**config.mk**
```make
export PLATFORM = ihp-sg13g2
export DESIGN_NAME = mux4_rr_arbiter_flat
export DESIGN_NICKNAME = d
export VERILOG_FILES = /design/src/rtl/mux_arb_pkg.sv /design/src/rtl/mux4_rr_arbiter_if.sv /design/src/rtl/rr_priority_pick.sv /design/src/rtl/mux4_rr_arbiter.sv /design/src/flat_wrapper.sv
export SDC_FILE = /design/constraint.sdc
export NUM_CORES = 1
export LEC_CHECK = 0
export ABC_CLOCK_PERIOD_IN_PS = 2400
export BUFFER_PORTS_ARGS = -buffer_cell sg13g2_buf_2
export CORE_AREA = 18 18 81 84
export DETAILED_ROUTE_END_ITERATION = 8
export DIE_AREA = 0 0 99 102
export REMOVE_ABC_BUFFERS = 1
export SYNTH_ARGS = -nofsm -noshare
export SYNTH_HDL_FRONTEND = slang
export SYNTH_SLANG_ARGS = --single-unit
```
**constraint.sdc**
```tcl
create_clock -name clk -period 2.4 [get_ports clk]
set_input_delay 0.72 -clock clk [delete_from_list [all_inputs] [get_ports clk]]
set_output_delay 0.72 -clock clk [all_outputs]
set_load 0.03 [all_outputs]
```
**src/rtl/mux_arb_pkg.sv**
```systemverilog
// Shared types and constants for the four-way round-robin mux arbiter.
//   N_REQ   : number of requesters sharing the mux
//   idx_t   : requester index / mux select
//   state_t : arbiter FSM state (IDLE, GRANT)
package mux_arb_pkg;

  localparam int N_REQ = 4;

  typedef logic [1:0] idx_t;

  typedef enum logic {
    IDLE  = 1'b0,
    GRANT = 1'b1
  } state_t;

endpackage

```
**src/rtl/mux4_rr_arbiter_if.sv**
```systemverilog
// Bus between the requesters and the round-robin mux arbiter.
//   req     : per-requester request, held high while requester i wants or uses the mux
//   done    : the current owner ends its transaction this cycle
//   gnt     : registered one-hot grant, zero when idle
//   sel     : registered 4:1 mux select, equals the owner index while granted
//   busy    : high while any grant is active
//   timeout : one-cycle pulse after a forced release
//
// Handshake: req[i] acts as valid and gnt[i] as ready. Requester i owns the
// mux for every cycle in which both are high. Ownership ends at the first edge
// where done is high or req[i] is low, or once the hold limit is reached.
// Requests from non-owners are not accepted while a grant is active.
interface mux4_rr_arbiter_if;
  import mux_arb_pkg::*;

  logic [N_REQ-1:0] req;
  logic             done;
  logic [N_REQ-1:0] gnt;
  idx_t             sel;
  logic             busy;
  logic             timeout;

  modport master (
    output req, done,
    input  gnt, sel, busy, timeout
  );

  modport slave (
    input  req, done,
    output gnt, sel, busy, timeout
  );

endinterface

```
**src/rtl/rr_priority_pick.sv**
```systemverilog
// Combinational round-robin pick over four requests.
//   req    : request vector
//   last   : index of the previous winner; the search starts at last+1
//   winner : first set request found from last+1, wrapping 3 -> 0
//   any    : at least one request set (winner is meaningless otherwise)
// The requests are rotated so that index last+1 sits at position 0. A fixed
// priority pick is made on the rotated vector, and the offset is then added back.
module rr_priority_pick
  import mux_arb_pkg::*;
(
  input  logic [N_REQ-1:0] req,
  input  idx_t             last,
  output idx_t             winner,
  output logic             any
);

  idx_t             start;
  logic [N_REQ-1:0] rot;
  idx_t             pick;

  always_comb begin
    start = last + 2'd1;
    for (int k = 0; k < N_REQ; k++) begin
      rot[k] = req[idx_t'(start + idx_t'(k))];
    end
    // The descending loop leaves the lowest set rotated position in pick.
    pick = 2'd0;
    for (int k = N_REQ - 1; k >= 0; k--) begin
      if (rot[k]) pick = idx_t'(k);
    end
    winner = start + pick;
    any    = |req;
  end

endmodule

```
**src/rtl/mux4_rr_arbiter.sv**
```systemverilog
// Round-robin arbiter for one shared 4:1 datapath mux.
//   clk      : system clock, rising edge
//   rst_n    : synchronous active-low reset
//   bus      : slave side of mux4_rr_arbiter_if (req/done in, gnt/sel/busy/timeout out)
//   state_o  : current FSM state, for observation
// Parameters:
//   MAX_HOLD : maximum consecutive cycles an owner may hold the mux (2..256)
// All outputs come from flops. Between owners there is always one idle cycle.
module mux4_rr_arbiter
  import mux_arb_pkg::*;
#(
  parameter  int MAX_HOLD = 16,
  localparam int CNT_W    = $clog2(MAX_HOLD)
) (
  input  logic                clk,
  input  logic                rst_n,
  mux4_rr_arbiter_if.slave    bus,
  output state_t              state_o
);

  localparam logic [CNT_W-1:0] HOLD_LAST = CNT_W'(MAX_HOLD - 1);

  state_t           state_q, state_d;
  logic [N_REQ-1:0] gnt_q, gnt_d;
  idx_t             sel_q, sel_d;
  logic             busy_q, busy_d;
  logic             timeout_q, timeout_d;
  idx_t             last_q, last_d;
  logic [CNT_W-1:0] hold_cnt_q, hold_cnt_d;

  idx_t winner;
  logic any_req;
  logic owner_release;
  logic hold_expired;

  rr_priority_pick u_pick (
    .req    (bus.req),
    .last   (last_q),
    .winner (winner),
    .any    (any_req)
  );

  // sel_q is the owner index for the whole time the grant is held.
  assign owner_release = bus.done || !bus.req[sel_q];
  assign hold_expired  = (hold_cnt_q == HOLD_LAST);

  // State register and registered outputs.
  always_ff @(posedge clk) begin
    if (!rst_n) begin
      state_q    <= IDLE;
      gnt_q      <= '0;
      sel_q      <= 2'd0;
      busy_q     <= 1'b0;
      timeout_q  <= 1'b0;
      last_q     <= 2'd3;
      hold_cnt_q <= '0;
    end else begin
      state_q    <= state_d;
      gnt_q      <= gnt_d;
      sel_q      <= sel_d;
      busy_q     <= busy_d;
      timeout_q  <= timeout_d;
      last_q     <= last_d;
      hold_cnt_q <= hold_cnt_d;
    end
  end

  // Next-state logic.
  always_comb begin
    state_d = state_q;
    case (state_q)
      IDLE: begin
        if (any_req) state_d = GRANT;
      end
      GRANT: begin
        if (owner_release || hold_expired) state_d = IDLE;
      end
      default: state_d = IDLE;
    endcase
  end

  // Next values of the registered outputs and bookkeeping.
  always_comb begin
    gnt_d      = gnt_q;
    sel_d      = sel_q;
    timeout_d  = 1'b0;
    last_d     = last_q;
    hold_cnt_d = hold_cnt_q;
    case (state_q)
      IDLE: begin
        if (any_req) begin
          gnt_d      = 4'b0001 << winner;
          sel_d      = winner;
          last_d     = winner;
          hold_cnt_d = '0;
        end
      end
      GRANT: begin
        if (owner_release) begin
          // A normal release takes priority, even when the hold limit is reached in the same cycle.
          gnt_d = '0;
        end else if (hold_expired) begin
          gnt_d     = '0;
          timeout_d = 1'b1;
        end else begin
          hold_cnt_d = hold_cnt_q + CNT_W'(1);
        end
      end
      default: begin
        gnt_d = '0;
      end
    endcase
    busy_d = |gnt_d;
  end

  assign bus.gnt     = gnt_q;
  assign bus.sel     = sel_q;
  assign bus.busy    = busy_q;
  assign bus.timeout = timeout_q;
  assign state_o     = state_q;

endmodule

```
**src/flat_wrapper.sv**
```systemverilog
// flat-port wrapper written by rule: the top's interface ports become plain ports
module mux4_rr_arbiter_flat import mux_arb_pkg::*;
#(
  parameter  int MAX_HOLD = 16,
  localparam int CNT_W    = $clog2(MAX_HOLD)
)
  (clk, rst_n, state_o, bus_req, bus_done, bus_gnt, bus_sel, bus_busy, bus_timeout);
  mux4_rr_arbiter_if bus_i ();
  input  logic clk;
  input  logic rst_n;
  output state_t state_o;
  input wire logic [$bits(bus_i.req)-1:0] bus_req;
  input wire logic [$bits(bus_i.done)-1:0] bus_done;
  output wire logic [$bits(bus_i.gnt)-1:0] bus_gnt;
  output wire logic [$bits(bus_i.sel)-1:0] bus_sel;
  output wire logic [$bits(bus_i.busy)-1:0] bus_busy;
  output wire logic [$bits(bus_i.timeout)-1:0] bus_timeout;
  assign bus_i.req = bus_req;
  assign bus_i.done = bus_done;
  assign bus_gnt = bus_i.gnt;
  assign bus_sel = bus_i.sel;
  assign bus_busy = bus_i.busy;
  assign bus_timeout = bus_i.timeout;
  mux4_rr_arbiter #(.MAX_HOLD(MAX_HOLD)) u_core (.clk(clk), .rst_n(rst_n), .bus(bus_i), .state_o(state_o));
endmodule
```
# == Yosys cells after proc, flatten, opt, wreduce, memory -nomap -nowiden ==
# Cells that the tools add are included.
# totals
ff_bits,15
inputBits,7
output_inout_bits,9
elab_cells,59
# op_classes
add_sub_neg,6
magnitude_cmp,5
eq_ne,4
shifts,1
muxes,26
bitwise,2
reduce_logical,8
# op_table
cell,n
$mux W4,6
$pmux W4 S2,2
$lt A2 B3 Y1 const B,5
$bmux W1 S2,5
$mux W1,8
$mux W2,4
$reduce_or A4 Y1,2
$add A2 B1 Y2 const B,2
$add A2 B2 Y2 const B,2
$add A4 B1 Y4 const B,1
$eq A4 B4 Y1 const B,1
$ne A2 B2 Y1 const B,2
$shl A1 B2 Y4 const A,1
$reduce_and A3 Y1,1
$reduce_or A3 Y1,1
$add A2 B2 Y2,1
$logic_or A1 B1 Y1,2
$ne A2 B1 Y1 const B,1
$not A1 Y1,2
$pmux W1 S2,1
$reduce_and A2 Y1,1
$logic_not A1 Y1,1

# == Depth between registers and ports, before layout ==
# Gate-level depths: netlist of run 1.
# depth
depth_word,13
mapped_depth,7
mapped_depth_nobuf,5

# == By module ==
# From an unflattened synthesis of run 1, not the netlist that was laid out.
# hier_totals
cells_unflattened,98
area_unflattened_um2,1531.1
# by_module_without_submodules
mod,instances,cells_per_inst,area_each_um2,seq_area_each_um2
mux4_rr_arbiter,1,79,1355.2,734.8
rr_priority_pick,1,19,175.9,0.0

# == Least setup slack after synthesis of run 1 ==
# No wires, ideal clock.
# synth_timing
path_type,input port to flip-flop
start,in bus_req[1]
end,reg u_core.busy_q (netlist: u_core.bus.busy)
setup_ns,0.128
t_arrival_ns,1.334
t_required_ns,2.272
path_slack_ns,0.939
cell_stages,7
n_path_buf,2
path_cell_list,buf_8 > mux2_1 > nand3b_1 > a21oi_2 > buf_8 > o21ai_1 > o21ai_1
# synth_between
elab_chain_len,11
word_cells_on_any_way,23
cone_classes,1 x add/sub; 1 x shift; 17 x mux; 4 x reduce/logical
# synth_rtl
element,line_no,text
"start, declared",flat_wrapper.sv:12,input wire logic [$bits(bus_i.req)-1:0] bus_req;
$bmux W1 S2,rr_priority_pick.sv:24,rot[k] = req[idx_t'(start + idx_t'(k))];
$mux W1 (implied by the code),rr_priority_pick.sv:24,
$mux W2 (4 in a row),rr_priority_pick.sv:29,if (rot[k]) pick = idx_t'(k);
$add A2 B2 Y2,rr_priority_pick.sv:31,winner = start + pick;
$shl A1 B2 Y4,mux4_rr_arbiter.sv:92,gnt_d = 4'b0001 << winner;
$mux W4,mux4_rr_arbiter.sv:91,if (any_req) begin
$pmux W4 S2 (*),mux4_rr_arbiter.sv:89,case (state_q)
$reduce_or A4 Y1 (*),mux4_rr_arbiter.sv:113,busy_d = |gnt_d;
"end signal, assigned",mux4_rr_arbiter.sv:61,busy_q <= busy_d;
"end, declared",mux4_rr_arbiter.sv:26,"logic busy_q, busy_d;"
# Every way passes the cells marked *; elsewhere a longest branch is shown, timed or not. The select of a mux whose other input is x is not followed.
# A chain may end at the register's enable or synchronous reset.

# == Worst setup path in the final report of run 1 ==
# layout_timing
start,in bus_req[0]
end,reg u_core.busy_q (netlist: u_core.bus.busy)
# Same word-level chain as after synthesis.

==> impl_metrics.tcl, run 1 <==
set metrics [dict create \
    die_w_um 99 \
    syn_to_final_growth_pct 15.29 \
    ir_drop_v 0.001413 \
    vias_per_cell 5.482 \
    fin_setup_tns_ns 0 \
    ys.flop_type "dfrbpq_1" \
    ctsHoldBuffers 0 \
    gr-usage-all-layers_pct 4.130 \
    crit_type "in -> reg" \
    syn_inst 106 \
    routedWlPerCell_um 18.62 \
    fp.dieArea_um2 10100 \
    clock_path_buffers 2 \
    grt_pass1_vias 793 \
    drv_fanout 0 \
    cp_common_cell "o21ai_1" \
    cellLeakagePower_nw 137.1 \
    port-buffer-count 15 \
    regArea_um2 734.8 \
    grt_pass1_wl_mm 4.456 \
    ys_seq_elements 15 \
    routed-via-count 773 \
    mostFrequentLayoutCell "o21ai_1" \
    multi_input_area_um2 762.0 \
    cts_setup_buffers 0 \
    cts_resized 0 \
    dr.first_iter.drc_count 31 \
    post-dp-hpwl_mm 2.059 \
    finalCritPeriodShare_pct 63.05 \
    status "completed" \
    tightest_slew_ns 0.2173 \
    switching_share_pct 21.85 \
    routed_wl_mm 2.626 \
    cts_tree "done" \
    r2r_start "u_core.state_o$_SDFF_PN0_" \
    rsz0062_at_grt "false" \
    dr.pass1.iters 4 \
    num_tap_cells 0 \
    syn_avg_cell_area_um2 15.34 \
    yosysSeqAreaShare_pct 45.20 \
    hold_viol 0 \
    arrival_ns 1.56 \
    rows 17 \
    htreeDepth 2 \
    cpPeakStageDelay_ns 0.17 \
    antenna_found_initial 0 \
    start_util_pct 40.54 \
    clk_latency_ns 0.19 \
    final.fill_count 265 \
    place_congestion 0.4705 \
    required_ns 2.45 \
    cap_violations 0 \
    fp.dieH_um 102 \
    startpoint "bus_req[0]" \
    min-delay-start "u_core.hold_cnt_q[3]$_SDFFE_PN0P_" \
    path_clk_slew_ns 0.04 \
    pwr-share-comb_pct 16.0 \
    grt_overflow 0 \
    hold_path.class "reg -> reg" \
    mostFrequentLayoutCells "22 x o21ai_1, 20 x buf_2, 15 x dfrbpq_1, 15 x tiehi, 12 x inv_1" \
    max-slew-margin-rel_pct 91.33 \
    drive_gt1_share_pct 19.15 \
    wl_metal4_um 57 \
    crit_chain "buf_2 -> mux2_1 -> nand3b_1 -> a21oi_2 -> buf_1 -> o21ai_1 -> o21ai_1" \
    fin_nets 149 \
    netlist_area_um2 1626 \
    power.share.sequential_pct 66.4 \
    numCtsBuffers 5 \
    routed.top_layer "Metal4" \
    setup_viol_count_final 0 \
    p_int_mw 0.4342 \
    grt_max_degree 9 \
    antenna_cells 0 \
    period_needed_ns 1.513 \
    route.detailed.drc 0 \
    ios 16 \
    yosysWarnings 1 \
    skew_ns 0.009352 \
    design.core.area_um2 4010 \
    ant_nets 0 \
    ys_types 28 \
    drt-metal2-wl_mm 1.468 \
    cts-root-buf "buf_2" \
    worstSetupStartpointType "primary input" \
    max_freq_mhz 660.9 \
    worst_setup_path_end_kind "flip-flop" \
    clkPwrFrac_pct 17.6 \
    switchingPower_mw 0.1215 \
    metal3WireLength_mm 1.100 \
    slowest_stage "buf_1" \
    cp_max_fo 8 \
    slew_violations 0 \
    clock-sinks 15 \
    power.density_nw_per_um2 296.5 \
    utilization_pct 46.74 \
]
## cells in the mapped netlist (all sizes together) (3+ instances only)
| master | instances | area share, % |
|---|---|---|
| nand2 | 3 | 1.3 |
| nand2b | 3 | 1.7 |
| nor2 | 11 | 5.1 |
| o21ai | 22 | 12 |
| a21o | 3 | 2.3 |
| nand3 | 5 | 2.8 |
| dfrbpq | 15 | 45 |
| inv | 11 | 3.7 |
| nor2b | 3 | 2.1 |
| and2 | 3 | 1.7 |
| nor4 | 3 | 2.7 |
| buf | 3 | 3.8 |
| a21oi | 8 | 4.8 |
## layer usage
layer	global-route usage [%]	up-vias
Metal4	0	0
Metal1	-	433
Metal2	10.95	326
Metal5	0	-
Metal3	6.057	14
## stage by stage
step	area [um2]	hold slack (ns)	cells	power [mW]	worst slack (ns)
detailed placement	1823	0.3000	135	0.4623	0.6993
floorplan	1666	0.2703	117	0.4306	0.9807
CTS	1874	0.3142	141	0.5589	0.8942
global route	1874	0.3393	141	0.5853	0.7984
finish	1874	0.3076	141	0.5558	0.8869
global placement	1823	0.2987	135	0.4600	0.7387
## final timing paths
check                                       to  slack (ns)  cells after the start
max                 u_core.bus.busy$_SDFF_PN0_        0.89                      7
min          u_core.hold_cnt_q[3]$_SDFFE_PN0P_        0.31                      2
max reg2reg         u_core.bus.busy$_SDFF_PN0_        1.25                      6
min reg2reg  u_core.hold_cnt_q[3]$_SDFFE_PN0P_        0.31                      2
## critical path: cells and delay by family
family          cells  cell delay [ns]
compound gates      3             0.33
buf+inv             2             0.26
mux                 1             0.12
simple gates        1             0.13
## cells by family (layout without fill, tap and decap cells)
kind of cell / after synthesis / count (layout) / synth area share, %
simple gates: 38 / 38 / 22.54
compound gates: 35 / 35 / 21.21
flops: 15 / 15 / 45.20
buf+inv: 14 / 35 / 7.478
mux: 2 / 2 / 2.232
other cells: 1 / 15 / 0.4464
xor+xnor: 1 / 1 / 0.8929
## sequential cells by signal, summed over array words and instances, names as in the netlist
name	count
u_core.bus.sel	2
u_core.bus.timeout	1
u_core.bus.gnt	4
u_core.state_o	1
u_core.last_q	2
u_core.bus.busy	1
u_core.hold_cnt_q	4
## final cells by class
class / count / area share (%)
Sequential cell: 15 / 39.21
Inverter: 11 / 3.195
Clock inverter: 1 / 0.2904
Tie cell: 15 / 5.808
Multi-Input combinational cell: 76 / 40.66
Clock buffer: 5 / 2.420
Timing Repair Buffer: 18 / 8.422
## power groups by stage
stage | registers (mW) | logic, mW | clock network [mW]
after global routing | 0.371 | 0.100 | 0.115
after floorplan | 0.383 | 0.0476 | 0
after detailed placement | 0.374 | 0.0887 | 0
after CTS | 0.369 | 0.0891 | 0.101
after global placement | 0.373 | 0.0865 | 0
final | 0.369 | 0.0888 | 0.0980
Note: power is estimated with default switching activity, not from simulation.
==> run 2: changes to the inputs <==
--- a/config.mk
+++ b/config.mk
@@ -5,11 +5,13 @@
 export SDC_FILE = /design/constraint.sdc
 export NUM_CORES = 1
 export LEC_CHECK = 0
-export ABC_CLOCK_PERIOD_IN_PS = 2400
+export ABC_AREA = 1
+export ABC_CLOCK_PERIOD_IN_PS = 1300
 export BUFFER_PORTS_ARGS = -buffer_cell sg13g2_buf_2
 export CORE_AREA = 18 18 81 84
 export DETAILED_ROUTE_END_ITERATION = 8
 export DIE_AREA = 0 0 99 102
+export PLACE_DENSITY = 0.74
 export REMOVE_ABC_BUFFERS = 1
 export SYNTH_ARGS = -nofsm -noshare
 export SYNTH_HDL_FRONTEND = slang
==> constraint.sdc (replaced) <==
create_clock -name clk -period 1.3 [get_ports clk]
set_input_delay 0.39 -clock clk [delete_from_list [all_inputs] [get_ports clk]]
set_output_delay 0.39 -clock clk [all_outputs]
set_load 0.03 [all_outputs]
==> impl_metrics.tcl, run 2 <==
set metrics [dict create \
    slew_violations 0 \
    cellLeakagePower_nw 105.9 \
    drive_gt1_share_pct 36.27 \
    ys.flop_type "dfrbpq_1" \
    min-delay-start "u_core.bus.gnt[2]$_SDFF_PN0_" \
    startpoint "u_core.last_q[0]$_SDFFE_PN1P_" \
    hold_path.class "reg -> reg" \
    grt_pass1_vias 989 \
    vias_per_cell 5.029 \
    finalPower_mw 2.223 \
    grt_max_degree 9 \
    ant_nets 0 \
    setup_viol_count_final 2 \
    r2r_start "u_core.last_q[0]$_SDFFE_PN1P_" \
    cap_violations 0 \
    clk_latency_ns 0.19 \
    status "complete, but fails checks" \
    design.core.area_um2 4010 \
    cp_common_cell "nand2_2" \
    design_area_um2 2439 \
    drv_fanout 0 \
    tightest_slew_ns 0.1548 \
    gr-usage-all-layers_pct 5.152 \
    syn_inst 146 \
    cts_tree "done" \
    dp_cells 193 \
    worst_setup_path_end_kind "flip-flop" \
    rsz0062_at_grt "true" \
    clock-sinks 15 \
    yosysSeqAreaShare_pct 38.03 \
    failed_checks "setup timing" \
    max_freq_mhz 753.5 \
    ys_seq_elements 15 \
    start_util_pct 48.19 \
    slowest_stage "dfrbpq_2" \
    max-slew-margin-rel_pct 93.83 \
    dr.first_iter.drc_count 42 \
    ir_drop_v 0.005887 \
    antenna_found_initial 0 \
    required_ns 1.36 \
    routed-via-count 1026 \
    cp_max_fo 6 \
    final.fill_count 247 \
    path_clk_slew_ns 0.04 \
    grt_pass1_wl_mm 5.616 \
    period_needed_ns 1.327 \
    fp.dieArea_um2 10100 \
    routed_wl_mm 3.605 \
    grt_overflow 0 \
    cpPeakStageDelay_ns 0.24 \
    crit_type "reg -> reg" \
    crit_chain "buf_8 -> xnor2_1 -> nand2_1 -> nand2_2 -> nor2_2 -> nand2_2 -> nand2_2 -> nand2_2 -> xnor2_1 -> nand2_2 -> nand2_2 -> nor2_2 -> a21oi_2" \
    arrival_ns 1.39 \
    synthTopCellsByArea "dfrbpq_1 38%, nand2_1 16%, nand2_2 12%" \
    rows 17 \
    mostFrequentLayoutCells "37 x nand2_1, 27 x nand2_2, 21 x buf_2" \
    skew_ns 0.009081 \
    finalNonFillerCells 204 \
    hold_viol 0 \
    ys_types 22 \
    syn_to_final_growth_pct 26.20 \
    power.density_nw_per_um2 911.6 \
    ios 16 \
    cts-root-buf "buf_2" \
    route.detailed.drc 0 \
    syn_avg_cell_area_um2 13.24 \
    worstSetupStartpointType "flip-flop" \
    routedWlPerCell_um 17.67 \
    finalCritPeriodShare_pct 102.1 \
    yosysTopAreaCell "dfrbpq_1" \
    fp.dieH_um 102 \
    antenna_cells 0 \
    synth_top_cells_by_count "43 x nand2_1, 21 x nand2_2, 15 x dfrbpq_1, 15 x inv_1, 11 x a21oi_1" \
    netlist_area_um2 1932 \
    placed_area_um2 2252 \
    synth_most_common_cell "nand2_1" \
    mostFrequentLayoutCell "nand2_1" \
    dr.pass1.iters 4 \
    clock_path_buffers 2 \
    die_w_um 99 \
    setup_slack_ns -0.02712 \
    num_tap_cells 0 \
    place_congestion 0.4899 \
    htreeDepth 2 \
    fin_nets 212 \
    yosysWarnings 1 \
    port-buffer-count 15 \
    numCtsBuffers 5 \
    post-dp-hpwl_mm 2.730 \
    synth_top_area_share_pct 38.03 \
]
run 2: cell type report:
| class | instances | area [um2] | area share [%] |
|---|---|---|---|
| Multi-Input combinational cell | 109 | 1027 | 42.11 |
| Sequential cell | 15 | 740.3 | 30.36 |
| Tie cell | 15 | 108.9 | 4.464 |
| Clock buffer | 5 | 45.36 | 1.860 |
| Inverter | 18 | 121.6 | 4.985 |
| Timing Repair Buffer | 41 | 390.1 | 16.00 |
| Clock inverter | 1 | 5.443 | 0.2232 |
run 2: what timing repair did:
action                                  4_1_cts  5_1_grt
gates resized for setup                       1       22
cloned                                        0        0
hold buffers                                  0        0
pin swaps                                     1       15
setup buffers                                 0        5
endpoints found under the setup margin        6       11
run 2: final timing paths:
kind	slack (ns)	endpoint	depth (start not counted)
min	0.32	u_core.bus.gnt[2]$_SDFF_PN0_	2
min reg2reg	0.32	u_core.bus.gnt[2]$_SDFF_PN0_	2
max	-0.03	u_core.bus.busy$_SDFF_PN0_	13
max reg2reg	-0.03	u_core.bus.busy$_SDFF_PN0_	13
run 2: critical path: cells and delay by family, from the launching register on:
family	cells	cell delay, ns
AOI/OAI and AO/OA	1	0.05
buffers and inverters	1	0.10
and+or+nand+nor	9	0.57
xor gates and xnor gates	2	0.25
DFF	1	0.24
run 2: layer usage:
metal	global-route usage (%)	up-vias	routed length (um)
Metal1	-	567	-
Metal2	13.82	428	2093
Metal3	7.321	31	1350
Metal4	0.1410	0	161
Metal5	0	-	0
run 2: kinds of logic (layout without fill, tap and decap cells):
logic type	count (synthesis)	in the layout	synth area share, %
buf+inv	21	65	10.89
xor+xnor	3	3	2.254
flops	15	15	38.03
compound gates	18	18	9.014
simple gates	88	88	39.44
other cells	1	15	0.3756
run 2: metrics by stage:
stage / TNS, ns / setup slack, ns / util (%) / hold WS, ns
global placement: -0.6715 / -0.1019 / 56.15 / 0.2848
finish: -0.02726 / -0.02712 / 60.81 / 0.3237
detailed placement: -1.221 / -0.1639 / 56.15 / 0.2867
global route: -0.6660 / -0.1345 / 60.81 / 0.3443
floorplan: 0 / 0.04459 / - / 0.2709
CTS: 0 / 0.0008238 / 57.47 / 0.3010
run 2: where the power goes:
group / total [mW] / internal [mW] / switching [mW]
clock network: 0.182 / 0.0782 / 0.103
logic: 1.19 / 0.489 / 0.697
registers: 0.855 / 0.780 / 0.0747
total: 2.22 / 1.35 / 0.875
==> run 3: changes to the inputs <==
--- a/config.mk
+++ b/config.mk
@@ -13,6 +13,7 @@
 export DIE_AREA = 0 0 99 102
 export PLACE_DENSITY = 0.74
 export REMOVE_ABC_BUFFERS = 1
+export SETUP_SLACK_MARGIN = 0.02
 export SYNTH_ARGS = -nofsm -noshare
 export SYNTH_HDL_FRONTEND = slang
 export SYNTH_SLANG_ARGS = --single-unit
==> impl_metrics.tcl, run 3 (synthesized netlist as in run 2, its figures left out) <==
set metrics [dict create \
    dr.pass1.iters 4 \
    skew_ns 0.006408 \
    crit_chain "buf_8 -> xnor2_1 -> nand2_1 -> nand2_2 -> nand2_2 -> nand2_2 -> nand3_1 -> a21oi_2 -> nand2_2 -> nand2_2 -> nor2_2 -> a21oi_2" \
    route.detailed.drc 0 \
    grt_pass1_vias 983 \
    use_metal3_pct 7.321 \
    numCtsBuffers 5 \
    rsz0062_at_grt "true" \
    setup_viol_count_final 1 \
    arrival_ns 1.36 \
    cp_num_buf_inv 1 \
    ant_nets 0 \
    grt_pass1_wl_mm 5.616 \
    start_util_pct 48.19 \
    use_metal2_pct 13.82 \
    antenna_found_initial 0 \
    ff2ff_path_depth 12 \
    cap_violations 0 \
    grt_overflow 0 \
    required_ns 1.36 \
    period_needed_ns 1.302 \
    fp.dieH_um 102 \
    cpPeakStageDelay_ns 0.25 \
    worst_setup_path_end_kind "flip-flop" \
    rr_endpoint "u_core.bus.busy$_SDFF_PN0_" \
    clock_path_buffers 2 \
    clk_latency_ns 0.19 \
    power.density_nw_per_um2 908.1 \
    utilization_pct 60.77 \
    port-buffer-count 15 \
    num_tap_cells 0 \
    hold_path.class "reg -> reg" \
    cp_max_fo 5 \
    gr-usage-all-layers_pct 5.152 \
    ir_drop_v 0.005816 \
    path_clk_slew_ns 0.05 \
    antenna_cells 0 \
    max-slew-margin-rel_pct 93.80 \
    crit_end "u_core.bus.busy$_SDFF_PN0_" \
    setup_slack_ns -0.001650 \
    startpoint "u_core.last_q[0]$_SDFFE_PN1P_" \
    mostFrequentLayoutCells "37 x nand2_1, 27 x nand2_2, 22 x buf_2" \
    routed-via-count 1018 \
    finalCritPeriodShare_pct 100.1 \
    routed_wl_mm 3.533 \
    fin_nets 211 \
    drt-metal2-wl_mm 2.066 \
    mostFrequentLayoutCell "nand2_1" \
    worstSetupStartpointType "flip-flop" \
    htreeDepth 2 \
    grtUsagemetal4_pct 0.1410 \
    rows 17 \
    design.core.area_um2 4010 \
    fp.dieArea_um2 10100 \
    metal3WireLength_mm 1.332 \
    failed_checks "setup timing" \
    tightest_slew_ns 0.1555 \
    crit_type "reg -> reg" \
    post-dp-hpwl_mm 2.730 \
    place_congestion 0.4899 \
    ios 16 \
    hold_viol 0 \
    critPathTopFamily "simple AND/OR/NAND/NOR gates" \
    finalNonFillerCells 203 \
    cts_tree "done" \
    r2r_start "u_core.last_q[0]$_SDFFE_PN1P_" \
    drv_fanout 0 \
    finalPower_mw 2.213 \
    dp_cells 193 \
    cts-root-buf "buf_2" \
    slowest_stage "dfrbpq_2" \
    cp.depth 12 \
    status "complete, but fails checks" \
    die_w_um 99 \
    ctsHoldBuffers 0 \
    routedWlPerCell_um 17.40 \
    dr.first_iter.drc_count 35 \
    final.fill_count 250 \
    cp_common_cell "nand2_2" \
    clock-sinks 15 \
    slew_violations 0 \
    grt_max_degree 9 \
    max_freq_mhz 768.3 \
    whs_ns 0.3234 \
    vias_per_cell 5.015 \
    busiest_layer "Metal2" \
    cellLeakagePower_nw 105.6 \
    wl_metal4_um 135 \
    reg2reg_slack_ns -0.002 \
    drive_gt1_share_pct 37.44 \
    syn_to_final_growth_pct 26.10 \
]
## run 3: cell types whose count changed in the layout (fill, tap and decap cells not counted)
cell / delta
nor2_2: +1
buf_1: -2
buf_2: +1
nor2_1: -1
## run 3: final cells by class
cell class / count / area [um2] / area share (%)
clock inverters: 1 / 5.443 / 0.2234
repair buffers: 40 / 384.7 / 15.79
inverters: 18 / 121.6 / 4.989
tie cells: 15 / 108.9 / 4.468
clock buffers: 5 / 45.36 / 1.862
multi-input cells: 109 / 1031 / 42.29
flip-flops and latches: 15 / 740.3 / 30.38
## run 3: metal layers
layer   up-vias  part of all wire, %
Metal2      414                   58
Metal4        0                  3.8
Metal3       38                   38
Metal1      566                    -
Metal5        -                    0
## run 3: per-stage QoR
step / worst slack (ns) / setup TNS [ns] / instance area [um2]
after global placement: -0.1019 / -0.6715 / 2252
after CTS: 0.01224 / 0 / 2312
final: -0.001650 / -0.001650 / 2437
after detailed placement: -0.1639 / -1.221 / 2252
after global routing: -0.09485 / -0.3455 / 2437
after floorplan: 0.04459 / 0 / 1934
## run 3: worst min-delay path by stage
stage,start,endpoint,slack (ns),cells past startpoint
3_5_place_dp,u_core.hold_cnt_q[3]$_SDFFE_PN0P_,u_core.hold_cnt_q[3]$_SDFFE_PN0P_,0.29,2
2_1_floorplan,u_core.hold_cnt_q[3]$_SDFFE_PN0P_,u_core.hold_cnt_q[3]$_SDFFE_PN0P_,0.27,2
5_1_grt,u_core.bus.gnt[2]$_SDFF_PN0_,u_core.bus.gnt[2]$_SDFF_PN0_,0.34,2
6_report,u_core.bus.gnt[2]$_SDFF_PN0_,u_core.bus.gnt[2]$_SDFF_PN0_,0.32,2
4_1_cts,u_core.hold_cnt_q[3]$_SDFFE_PN0P_,u_core.hold_cnt_q[3]$_SDFFE_PN0P_,0.30,2
3_3_place_gp,u_core.hold_cnt_q[3]$_SDFFE_PN0P_,u_core.hold_cnt_q[3]$_SDFFE_PN0P_,0.28,2
## run 3: worst min-delay path: cells and delay by family (launching register included)
kind | cells | cell delay [ns]
AO/OA/AOI/OAI | 1 | 0.06
AND/OR/NAND/NOR | 1 | 0.05
flip-flops | 1 | 0.18
## run 3: power by group
group          total [mW]  internal, mW  switching (mW)
Clock               0.181        0.0782           0.103
Sequential          0.851         0.780          0.0710
Combinational        1.18         0.488           0.693
## run 3: timing repair
item | CTS | global route
setup buffers | 1 | 3
endpoints found under the setup margin | 7 | 11
pin swaps | 1 | 14
gates resized for setup | 1 | 24
